--- src/rtl/core_harness_ctrl.sv ---
// Program-load / run / dump sequencer for the core test harness.
// Define HARNESS_HDR_EN to prefix the dump with the 4-byte cycle count.
module core_harness_ctrl #(
  parameter int          ADDR_BITS  = 10,
  parameter int          ROM_BYTES  = 1024,
  parameter int          RAM_BYTES  = 1024,
  parameter int unsigned RUN_CYCLES = 2500
) (
  input  logic                 clk,
  input  logic                 rst,
  input  logic                 start,
  input  logic                 ld_valid,
  input  logic [7:0]           ld_data,
  output logic                 ld_ready,
  output logic                 rom_we,
  output logic [ADDR_BITS-1:0] rom_addr,
  output logic [7:0]           rom_wdata,
  output logic                 core_rst,
  input  logic                 halt,
  output logic                 ram_rd_en,
  output logic [ADDR_BITS-1:0] ram_addr,
  input  logic [7:0]           ram_rdata,
  output logic                 dump_valid,
  output logic [7:0]           dump_data,
  output logic                 dump_last,
  input  logic                 dump_ready,
  output logic                 busy,
  output logic                 done,
  output logic [31:0]          cycles
);

  localparam int CW = ADDR_BITS + 1;
  localparam logic [CW-1:0] ROM_LAST = CW'(ROM_BYTES - 1);
  localparam logic [CW-1:0] RAM_LAST = CW'(RAM_BYTES - 1);
  localparam logic [31:0]   RUN_MAX  = 32'(RUN_CYCLES);

  typedef enum logic [2:0] {
    S_IDLE,
    S_LOAD,
    S_RUN,
    S_DUMP_RD,
    S_DUMP_CAP,
    S_DUMP_OUT,
    S_DONE
  } state_t;

  state_t          r_state;
  state_t          w_next;
  logic [CW-1:0]   r_cnt;
  logic [31:0]     r_cycles;
  logic [7:0]      r_dump_data;

  logic            w_start;
  logic            w_ld_hs;
  logic            w_ld_last;
  logic            w_tmo;
  logic            w_dump_hs;
  logic            w_hdr;
  logic            w_last;
  logic [7:0]      w_cap_byte;

`ifdef HARNESS_HDR_EN
  logic [2:0]      r_hdr_idx;

  // Header phase lasts while the index has not yet reached 4.
  assign w_hdr      = ~r_hdr_idx[2];
  assign w_cap_byte = w_hdr ? r_cycles[{r_hdr_idx[1:0], 3'b000} +: 8]
                            : ram_rdata;

  always_ff @(posedge clk or negedge rst) begin
    if (!rst) begin
      r_hdr_idx <= 3'd0;
    end else if (w_start) begin
      r_hdr_idx <= 3'd0;
    end else if (w_dump_hs && w_hdr) begin
      r_hdr_idx <= r_hdr_idx + 3'd1;
    end
  end
`else
  assign w_hdr      = 1'b0;
  assign w_cap_byte = ram_rdata;
`endif

  assign w_start   = start &&
                     (r_state == S_IDLE || r_state == S_DONE);
  assign w_ld_hs   = (r_state == S_LOAD) && ld_valid;
  assign w_ld_last = w_ld_hs && (r_cnt == ROM_LAST);
  assign w_tmo     = (r_state == S_RUN) && !halt &&
                     (r_cycles + 32'd1 == RUN_MAX);
  assign w_dump_hs = (r_state == S_DUMP_OUT) && dump_ready;
  assign w_last    = !w_hdr && (r_cnt == RAM_LAST);

  always_ff @(posedge clk or negedge rst) begin
    if (!rst) begin
      r_state <= S_IDLE;
    end else begin
      r_state <= w_next;
    end
  end

  always_comb begin
    w_next = r_state;
    unique case (r_state)
      S_IDLE, S_DONE: begin
        if (start) w_next = S_LOAD;
      end
      S_LOAD: begin
        if (w_ld_last) w_next = S_RUN;
      end
      S_RUN: begin
        if (halt || w_tmo) w_next = S_DUMP_RD;
      end
      S_DUMP_RD:  w_next = S_DUMP_CAP;
      S_DUMP_CAP: w_next = S_DUMP_OUT;
      S_DUMP_OUT: begin
        if (dump_ready) w_next = w_last ? S_DONE : S_DUMP_RD;
      end
      default: w_next = S_IDLE;
    endcase
  end

  always_ff @(posedge clk or negedge rst) begin
    if (!rst) begin
      r_cnt       <= '0;
      r_cycles    <= 32'd0;
      r_dump_data <= 8'd0;
    end else begin
      if (w_start) begin
        r_cnt    <= '0;
        r_cycles <= 32'd0;
      end
      if (w_ld_hs) begin
        r_cnt <= w_ld_last ? '0 : r_cnt + 1'b1;
      end
      if (r_state == S_RUN && !halt) begin
        r_cycles <= r_cycles + 32'd1;
      end
      if (r_state == S_DUMP_CAP) begin
        r_dump_data <= w_cap_byte;
      end
      if (w_dump_hs && !w_last && !w_hdr) begin
        r_cnt <= r_cnt + 1'b1;
      end
    end
  end

  assign ld_ready   = (r_state == S_LOAD);
  assign rom_we     = w_ld_hs;
  assign rom_addr   = w_ld_hs ? r_cnt[ADDR_BITS-1:0] : '0;
  assign rom_wdata  = w_ld_hs ? ld_data : 8'd0;
  assign core_rst   = (r_state != S_RUN);
  assign ram_rd_en  = (r_state == S_DUMP_RD) && !w_hdr;
  assign ram_addr   = ram_rd_en ? r_cnt[ADDR_BITS-1:0] : '0;
  assign dump_valid = (r_state == S_DUMP_OUT);
  assign dump_data  = r_dump_data;
  assign dump_last  = dump_valid && w_last;
  assign busy       = (r_state != S_IDLE) && (r_state != S_DONE);
  assign done       = (r_state == S_DONE);
  assign cycles     = r_cycles;

endmodule

--- config.mk ---
export PLATFORM = asap7
export DESIGN_NAME = core_harness_ctrl
export DESIGN_NICKNAME = d
export VERILOG_FILES = /design/src/rtl/core_harness_ctrl.sv
export SDC_FILE = /design/constraint.sdc
export NUM_CORES = 1
export LEC_CHECK = 0
export BUFFER_PORTS_ARGS = -buffer_cell BUFx2_ASAP7_75t_R
export CORE_MARGIN = 2
export CORE_UTILIZATION = 60
export CORNER = BC
export DETAILED_ROUTE_END_ITERATION = 8
export PLACE_DENSITY_LB_ADDON = 0.2
export RECOVER_POWER = 25
export SETUP_SLACK_MARGIN = 20.0
export SLEW_MARGIN = 20
export SYNTH_ARGS = -nofsm -noshare
export SYNTH_HDL_FRONTEND = slang
export SYNTH_SLANG_ARGS = --single-unit
--- constraint.sdc ---
# times in ps, capacitances in fF
create_clock -name clk -period 724 [get_ports clk]
set_clock_uncertainty 5 [all_clocks]
set_input_delay 36.2 -clock clk [delete_from_list [all_inputs] [get_ports clk]]
set_output_delay 36.2 -clock clk [all_outputs]
set_load 1 [all_outputs]
==> results of run 1 <==
routing by layer:
layer | global-route usage, % | vias to the layer above
M7 | 0 | -
M6 | 0 | 0
M5 | 1.79 | 0
M4 | 2.86 | 42
M3 | 16.0 | 335
M2 | 18.7 | 2321
M1 | - | 1654
cell type report:
cell class              instances  share of cell area (%)
inverters                      59                    4.04
well taps                      68                    3.11
clock inverters                 2                   0.297
clock buffers                   6                   0.846
tie cells                      54                    3.70
repair buffers                105                    12.0
multi-input cells             276                    43.9
flip-flops and latches         54                    32.1
critical path, delay by kind of cell (launching register included):
| family | cells | cell delay, ps |
|---|---|---|
| buf+inv | 2 | 40 |
| flops | 1 | 67 |
| simple gates | 5 | 174 |
| compound gates | 2 | 57 |
timing repair:
action	CTS	global route
hold buffers	8	0
resized for setup	0	0
endpoints found under the hold margin	8	0
stage by stage:
step                cells  hold slack, ps
floorplan             479            14.3
global placement      608            35.2
detailed placement    608            36.0
CTS                   624            5.90
global route          624            3.39
finish                624            7.20
registers in the layout (all words and copies together), names as in the netlist:
signal     count
dump_data      8
r_cnt         11
r_state        3
cycles        32
kinds of logic (layout without fill, tap and decap cells):
group,after synthesis,in the layout,share of synthesized area [%]
XOR/XNOR,9,9,2.67
buffers and inverters,95,172,10.1
flip-flops,54,54,37.9
AND/OR/NAND/NOR,153,153,26.5
AO/OA/AOI/OAI,114,114,22.7
other,1,54,0.0810
power breakdown:
part | leakage [nW] | total (W) | internal (W) | switching, W
Clock | 0.516 | 0.0000568 | 0.0000182 | 0.0000386
Sequential | 5.67 | 0.000178 | 0.000127 | 0.0000509
Combinational | 25.0 | 0.000271 | 0.000135 | 0.000136
Total | 31.2 | 0.000506 | 0.000280 | 0.000226
placed cells by master (no fill, tap or decap):
cell,instances
INVx4,1
AO222x2,1
AOI21x1,8
AO221x1,1
INVx5,1
INVx1,59
NAND3x1,3
AO21x1,36
OR5x1,6
OAI22x1,2
AO211x2,1
DFFASRHQNx1,54
AO22x1,3
AND3x1,26
BUFx2,110
BUFx8,1
XNOR2x2,9
NAND2x1,12
OR2x2,16
AND2x2,3
TIEHIx1,54
AOI211x1,1
OA211x2,1
AND4x1,1
NOR3x1,2
OAI21x1,29
NOR2x1,32
OA21x2,25
OR4x1,27
OR3x1,25
AO32x1,6
worst paths after layout:
path | start | to | slack, ps
min | ram_rdata[4] | dump_data[4] | 7
max reg2reg | r_state[0] | r_cnt[2] | 361
max in group asynchronous | rst | cycles[26] | 657
max | r_state[0] | r_cnt[2] | 361
min reg2reg | r_cnt[10] | r_cnt[10] | 36
min in group asynchronous | rst | dump_data[0] | 12
==> flow_summary.toml, run 1 <==
[sta]
tightest_slew_ps = 188
finalWorstSetupSlack_ps = 361
setup_viol = 0
worst_slew_margin_rel_pct = 41.2
rsz0062_at_grt = "false"
setup_tns_ps = 0
slew_viol_final = 0
hold_viol = 0
finalCritPeriodShare_pct = 50.1
period_needed_ps = 363
max_freq_mhz = 2760

[placed_design]
place_congestion = 0.524
place.port_buffers = 97
place_area_sq_um = 62.5
pre_cts_slack_ps = 374
detailed_place_hpwl_um = 956

[drt]
dr.first_iter.drc_count = 75
dr_wl_m3_um = 588
m2_length_um = 465
viasPerCell = 6.97
dr_wl_m4_um = 148
antenna_left = 0
avgRoutedWirePerCell_um = 1.99
drt-total-wl_um = 1240
firstDrtPassIters = 3
post-route-drc-count = 0
vias = 4352
topRoutingLayerUsed = "M5"

[finish]
drive_gt1_share_pct = 30.4
stdcell_area_sq_um = 63.8
finalCoreUtilization_pct = 74.0
final_nets = 577
fillers = 493
regArea_sq_um = 20.5
area_growth_pct = 18.1
multi_input_area_sq_um = 28.0
antenna_cells = 0

[logic_synthesis]
ys_warn_count = 1
synth_seq_area_share_pct = 37.9
ys_types = 30
ys_ff_latch = 54
synthTopCellsByCount = "59 x INVx1, 54 x DFFASRHQNx1, 36 x AO21x1"
synthArstFlopShare_pct = 100
synth_area_leaders = "DFFASRHQNx1 38%, OAI21x1 6.3%, AO21x1 5.8%"
yosysTopAreaCellShare_pct = 37.9
synthFlopType = "DFFASRHQNx1"
avgSynthCellArea_sq_um = 0.127
yosysTopAreaCell = "DFFASRHQNx1"
synth_area_sq_um = 54.0
syn_inst = 426
synth.most_common_cell = "INVx1"

[clock_tree]
max-clock-path-buffers = 2
htree_levels = 2
cts_root_buf = "BUFx2"
cts.clk_slew.worst_paths_ps = 38
cts_tree = "built"
cts.sinks = 54
cts_setup_buffers = 0
cts_buffers = 5
clock_latency_ps = 44

[worst_setup_path]
crit_slowest_cell = "DFFASRHQNx1"
cp_data_arrival_time_ps = 388
reg2regPathDepth = 9
cpPeakStageDelay_ps = 67
critPathRequiredTime_ps = 749
crit_type = "reg2reg"
cp-end-kind = "flop"
cp-start-kind = "flop"
path_max_fanout = 18
crit_chain = "INVx1 -> AND3x1 -> NAND2x1 -> INVx1 -> AO21x1 -> NOR2x1 -> OR4x1 -> NAND2x1 -> AO32x1"

[grt]
grt_pass1_wl_um = 1980
grt_max_degree = 55
grt_pass1_vias = 3894
grtUsageTotal_pct = 8.09
grt.overflow.total = 0

[floorplanning]
die-area_sq_um = 182
io_pins = 98
dieHeight_um = 13.5
start_util_pct = 62.6
core_sq_um = 86.3
die_w_um = 13.5
num_rows = 34

[run]
cap_violations = 0

[status]
status = "finished, final reports clean"

[power_and_ir_drop]
power_w = 0.000506
peakVddDrop_mv = 2.12
p_per_area_nw_per_um2 = 7930
leakagePower_nw = 31.2

[hold_path]
min-delay-path-class = "in2reg"
holdPathStages = 3
Note: power is estimated with default switching activity, not from simulation.
==> run 2, diff against run 1 <==
Settings changed: CORE_UTILIZATION 60 to 50.
Clock period 724 ps to 310 ps, I/O delays scaled along.
==> run 2 against run 1 <==
Wire length up 11%. Flip-flop and latch count unchanged. Global-route usage decreased by 0.20 points. Clock-buffer cell count is 1 higher. Critical path type unchanged. Largest cell class unchanged.
==> flow_summary.toml, run 2 (synthesized netlist as in run 1, its figures left out) <==
[status]
status = "finished, final reports clean"

[finish]
final_nets = 643
area_growth_pct = 29.2
stdcell_area_sq_um = 69.8
largest_register_ffs = 32
layout_common_cells = "129 x BUFx2, 59 x INVx1, 54 x DFFASRHQNx1, 54 x TIEHIx1, 47 x BUFx3"
drive_gt1_share_pct = 38.6
antenna_cells = 0
fillers = 594
final_common_cell = "BUFx2"

[sta]
holdWs_ps = 0.717
period_needed_ps = 292
tightest_slew_ps = 191
setup_tns_ps = 0
max_freq_mhz = 3430
worst_slew_margin_rel_pct = 40.2
slew_viol_final = 0
setup_viol = 0
finalCritPeriodShare_pct = 94.1
hold_viol = 0
finalWorstSetupSlack_ps = 18.4
rsz0062_at_grt = "true"

[worst_setup_path]
crit_chain = "OR4x1 -> OR4x2 -> OR3x1 -> BUFx3 -> AO222x2 -> OR5x1 -> AOI21x1 -> OA21x2"
ff2ff_setup_slack_ps = 18
path_max_fanout = 8
crit_slowest_cell = "DFFASRHQNx1"
cp-start-kind = "flop"
cp_data_arrival_time_ps = 318
cpPeakStageDelay_ps = 52
crit_type = "reg2reg"
r2r-start = "cycles[7]"
cp-end-kind = "flop"
critPathRequiredTime_ps = 336
reg2regPathDepth = 8
reg2reg_to = "r_state[0]"
cp_top_family = "simple AND/OR/NAND/NOR gates"
critPathBufInv = 1

[drt]
post-route-drc-count = 0
drt-total-wl_um = 1380
dr.first_iter.drc_count = 121
avgRoutedWirePerCell_um = 1.98
antenna_left = 0
m2_length_um = 525
vias = 4719
dr_wl_m4_um = 156
dr_wl_m3_um = 657
firstDrtPassIters = 4
viasPerCell = 6.78

[clock_tree]
cts_buffers = 5
clock_latency_ps = 44
cts_root_buf = "BUFx2"
htree_levels = 2
cts.sinks = 54
cts.clk_slew.worst_paths_ps = 36
cts_tree = "built"
max-clock-path-buffers = 2

[floorplanning]
die-area_sq_um = 207
num_rows = 37
core_sq_um = 103
dieHeight_um = 14.4
io_pins = 98
die_w_um = 14.4
start_util_pct = 52.4

[power_and_ir_drop]
peakVddDrop_mv = 7.15
power_w = 0.00126
leakagePower_nw = 39.1
p_per_area_nw_per_um2 = 18000

[placed_design]
place.port_buffers = 97
detailed_place_hpwl_um = 1060
place_congestion = 0.535
place_area_sq_um = 65.9
pre_cts_slack_ps = 10.7

[grt]
grt_max_degree = 55
grt.overflow.total = 0
grt_pass1_wl_um = 2210
grtUsageTotal_pct = 7.88
grt_pass1_vias = 4298

[run]
cap_violations = 0

[hold_path]
min-delay-path-class = "in2async"
==> run 2: cell types whose count changed in the layout (fill, tap and decap cells not counted), sizes merged <==
cell | before | now
INV | 61 | 60
BUF | 111 | 178
==> run 2: cell type report <==
cell class	instances	area [sq um]	share of cell area [%]
inverters	59	2.58	3.70
clock inverters	1	0.0729	0.105
multi-input cells	276	28.3	40.6
flip-flops and latches	54	20.5	29.3
clock buffers	7	0.510	0.732
repair buffers	171	13.3	19.1
well taps	74	2.16	3.09
tie cells	54	2.36	3.39
==> run 2: repair_timing <==
item                       in CTS  in global routing
setup endpoints to repair       2                  2
pin swaps                       5                  3
setup buffers                  10                  4
resized for setup               4                  2
hold buffers                   25                  0
hold endpoints to repair       10                  0
==> run 2: where the power goes <==
group | switching (W) | total, W | leakage [nW] | internal (W)
combinational | 0.000390 | 0.000773 | 33.1 | 0.000382
sequential | 0.0000685 | 0.000365 | 5.67 | 0.000297
clock | 0.0000854 | 0.000118 | 0.353 | 0.0000323
total | 0.000544 | 0.00126 | 39.1 | 0.000711
==> run 2: worst max path at each step <==
| stage | startpoint | to | cells past startpoint |
|---|---|---|---|
| floorplan | cycles[3] | r_state[2] | 10 |
| global placement | cycles[11] | r_state[2] | 8 |
| detailed placement | cycles[11] | r_state[2] | 8 |
| CTS | cycles[2] | r_state[2] | 8 |
| global route | cycles[10] | r_state[2] | 8 |
| finish | cycles[7] | r_state[0] | 8 |
==> run 2: through the flow <==
step,std cells,util [%]
after global routing,696,67.7
after floorplan,479,-
after global placement,649,63.9
after detailed placement,649,63.9
after CTS,692,67.3
final,696,67.7
==> run 2: routing by layer <==
metal	track usage, %	vias to the layer above	part of all wire [%]
M5	1.77	0	3.0
M1	-	1785	-
M4	2.27	49	11
M3	15.9	364	48
M6	0	0	0
M2	18.4	2521	38
M7	0	-	0
==> run 3, diff against run 2 <==
Settings changed: CORE_ASPECT_RATIO from default to 0.8.
==> run 3 against run 2 <==
Cell area increased by 0.15%. Worst hold slack improved by 0.64 ps. Largest power group unchanged. Combinational power decreased by 0.8%. Flip-flop and latch count unchanged. Wire length increased by 1.2%. First-iteration DRC count decreased by 11%. Non-clock buffer count decreased by 2. Via count increased by 0.81%. Critical path depth unchanged.
==> flow_summary.toml, run 3 (synthesized netlist as in run 1, its figures left out) <==
[finish]
final_common_cell = "BUFx2"
multi_input_area_sq_um = 28.3
drive_gt1_share_pct = 38.7
area_growth_pct = 29.3
final_nets = 641
antenna_cells = 0
fillers = 572
layout_common_cells = "117 x BUFx2, 59 x INVx1, 54 x DFFASRHQNx1, 54 x TIEHIx1, 51 x BUFx3"
regArea_sq_um = 20.5
largest_register_ffs = 32
finalCoreUtilization_pct = 67.8

[grt]
grt_max_degree = 55
grt.overflow.total = 0
grt_pass1_vias = 4246
grtUsageTotal_pct = 7.78
grt_pass1_wl_um = 2160

[clock_tree]
htree_levels = 2
cts.clk_slew.worst_paths_ps = 24
max-clock-path-buffers = 2
cts_buffers = 5
cts_root_buf = "BUFx4"
clock_latency_ps = 46
cts_tree = "built"
cts.sinks = 54

[worst_setup_path]
cp_common_cell = "OR4x1"
crit_slowest_cell = "DFFASRHQNx1"
cp_data_arrival_time_ps = 324
cp-end-kind = "flop"
cp-start-kind = "flop"
critPathBufInv = 0
crit_type = "reg2reg"
cp_top_family = "simple AND/OR/NAND/NOR gates"
crit_chain = "OR4x1 -> OR4x2 -> OR3x2 -> XNOR2x2 -> OR4x1 -> OR5x1 -> AOI21x1 -> OA21x2"
path_max_fanout = 8
critPathRequiredTime_ps = 337
cpPeakStageDelay_ps = 55

[drt]
drt-total-wl_um = 1400
dr_wl_m3_um = 610
vias = 4757
dr.first_iter.drc_count = 108
viasPerCell = 6.93
topRoutingLayerUsed = "M7"
antenna_left = 0
m2_length_um = 525
avgRoutedWirePerCell_um = 2.04
post-route-drc-count = 0
firstDrtPassIters = 4
dr_wl_m4_um = 212

[sta]
setup_tns_ps = 0
max_freq_mhz = 3360
rsz0062_at_grt = "true"
hold_viol = 0
slew_viol_final = 0
finalCritPeriodShare_pct = 96.0
period_needed_ps = 298
setup_viol = 0
worst_slew_margin_rel_pct = 41.6
tightest_slew_ps = 187

[hold_path]
min-delay-path-class = "in2reg"

[placed_design]
detailed_place_hpwl_um = 1050
place_congestion = 0.589
place.port_buffers = 97

[power_and_ir_drop]
peakVddDrop_mv = 5.47
leakagePower_nw = 39.6
p_per_area_nw_per_um2 = 18600

[run]
cap_violations = 0

[status]
status = "finished, final reports clean"

[floorplanning]
core_sq_um = 103
die_w_um = 15.6
start_util_pct = 52.4
dieHeight_um = 13.3
io_pins = 98
num_rows = 33
die-area_sq_um = 208
[run 3: cell types whose count changed in the layout (fill, tap and decap cells not counted)]
cell    change
BUFx6f      -1
BUFx3       +4
BUFx12      +2
OR3x1       -1
OR3x2       +1
BUFx2      -12
OR4x1       -1
BUFx4       +5
OR4x2       +1
[run 3: per-stage QoR]
step	hold WS [ps]	instances	setup WS [ps]	instance area, sq um	total power (W)
detailed placement	25.6	641	8.80	65.6	0.00112
CTS	0.0819	673	16.0	68.6	0.00129
floorplan	-6.40	479	13.7	56.4	0.000943
global placement	25.7	641	13.7	65.6	0.00111
finish	1.36	686	12.3	69.9	0.00130
global route	0.323	686	7.11	69.9	0.00135
[run 3: what timing repair did]
| action | in CTS | in global routing |
|---|---|---|
| hold buffers | 17 | 3 |
| pin swaps | 9 | 10 |
| resized for setup | 5 | 2 |
| endpoints found under the hold margin | 8 | 4 |
| setup buffers | 7 | 10 |
| setup endpoints to repair | 2 | 2 |
[run 3: final cells by class]
| cell class | instances | area share, % |
|---|---|---|
| Tap cell | 66 | 2.76 |
| Sequential cell | 54 | 29.3 |
| Tie cell | 54 | 3.38 |
| Multi-Input combinational cell | 276 | 40.6 |
| Inverter | 59 | 3.69 |
| Clock inverter | 1 | 0.104 |
| Clock buffer | 7 | 1.40 |
| Timing Repair Buffer | 169 | 18.8 |
[run 3: worst paths after layout]
check,startpoint,slack (ps),to,cells past startpoint
max,cycles[8],12,r_state[0],8
min,ram_rdata[4],1,dump_data[4],4
max reg2reg,cycles[8],12,r_state[0],8
min reg2reg,r_cnt[10],36,r_cnt[10],1
max in group asynchronous,rst,254,cycles[19],2
min in group asynchronous,rst,6,r_cnt[3],2
[run 3: power breakdown]
group / internal (W) / switching [W] / total, W
Sequential: 0.000297 / 0.0000667 / 0.000363
Clock: 0.0000843 / 0.0000842 / 0.000168
Combinational: 0.000374 / 0.000393 / 0.000767
[run 3: layer usage]
metal	GRT usage (%)	vias up
M7	0.193	-
M6	0	2
M5	1.88	2
M4	3.49	64
M3	13.8	366
M2	18.9	2542
M1	-	1781
[run 3: worst register-to-register path, delay by kind of cell (launching register included)]
family / cells / stage delay (ps)
AO/OA/AOI/OAI: 2 / 32
AND/OR/NAND/NOR: 5 / 170
flip-flops: 1 / 55
XOR/XNOR: 1 / 21
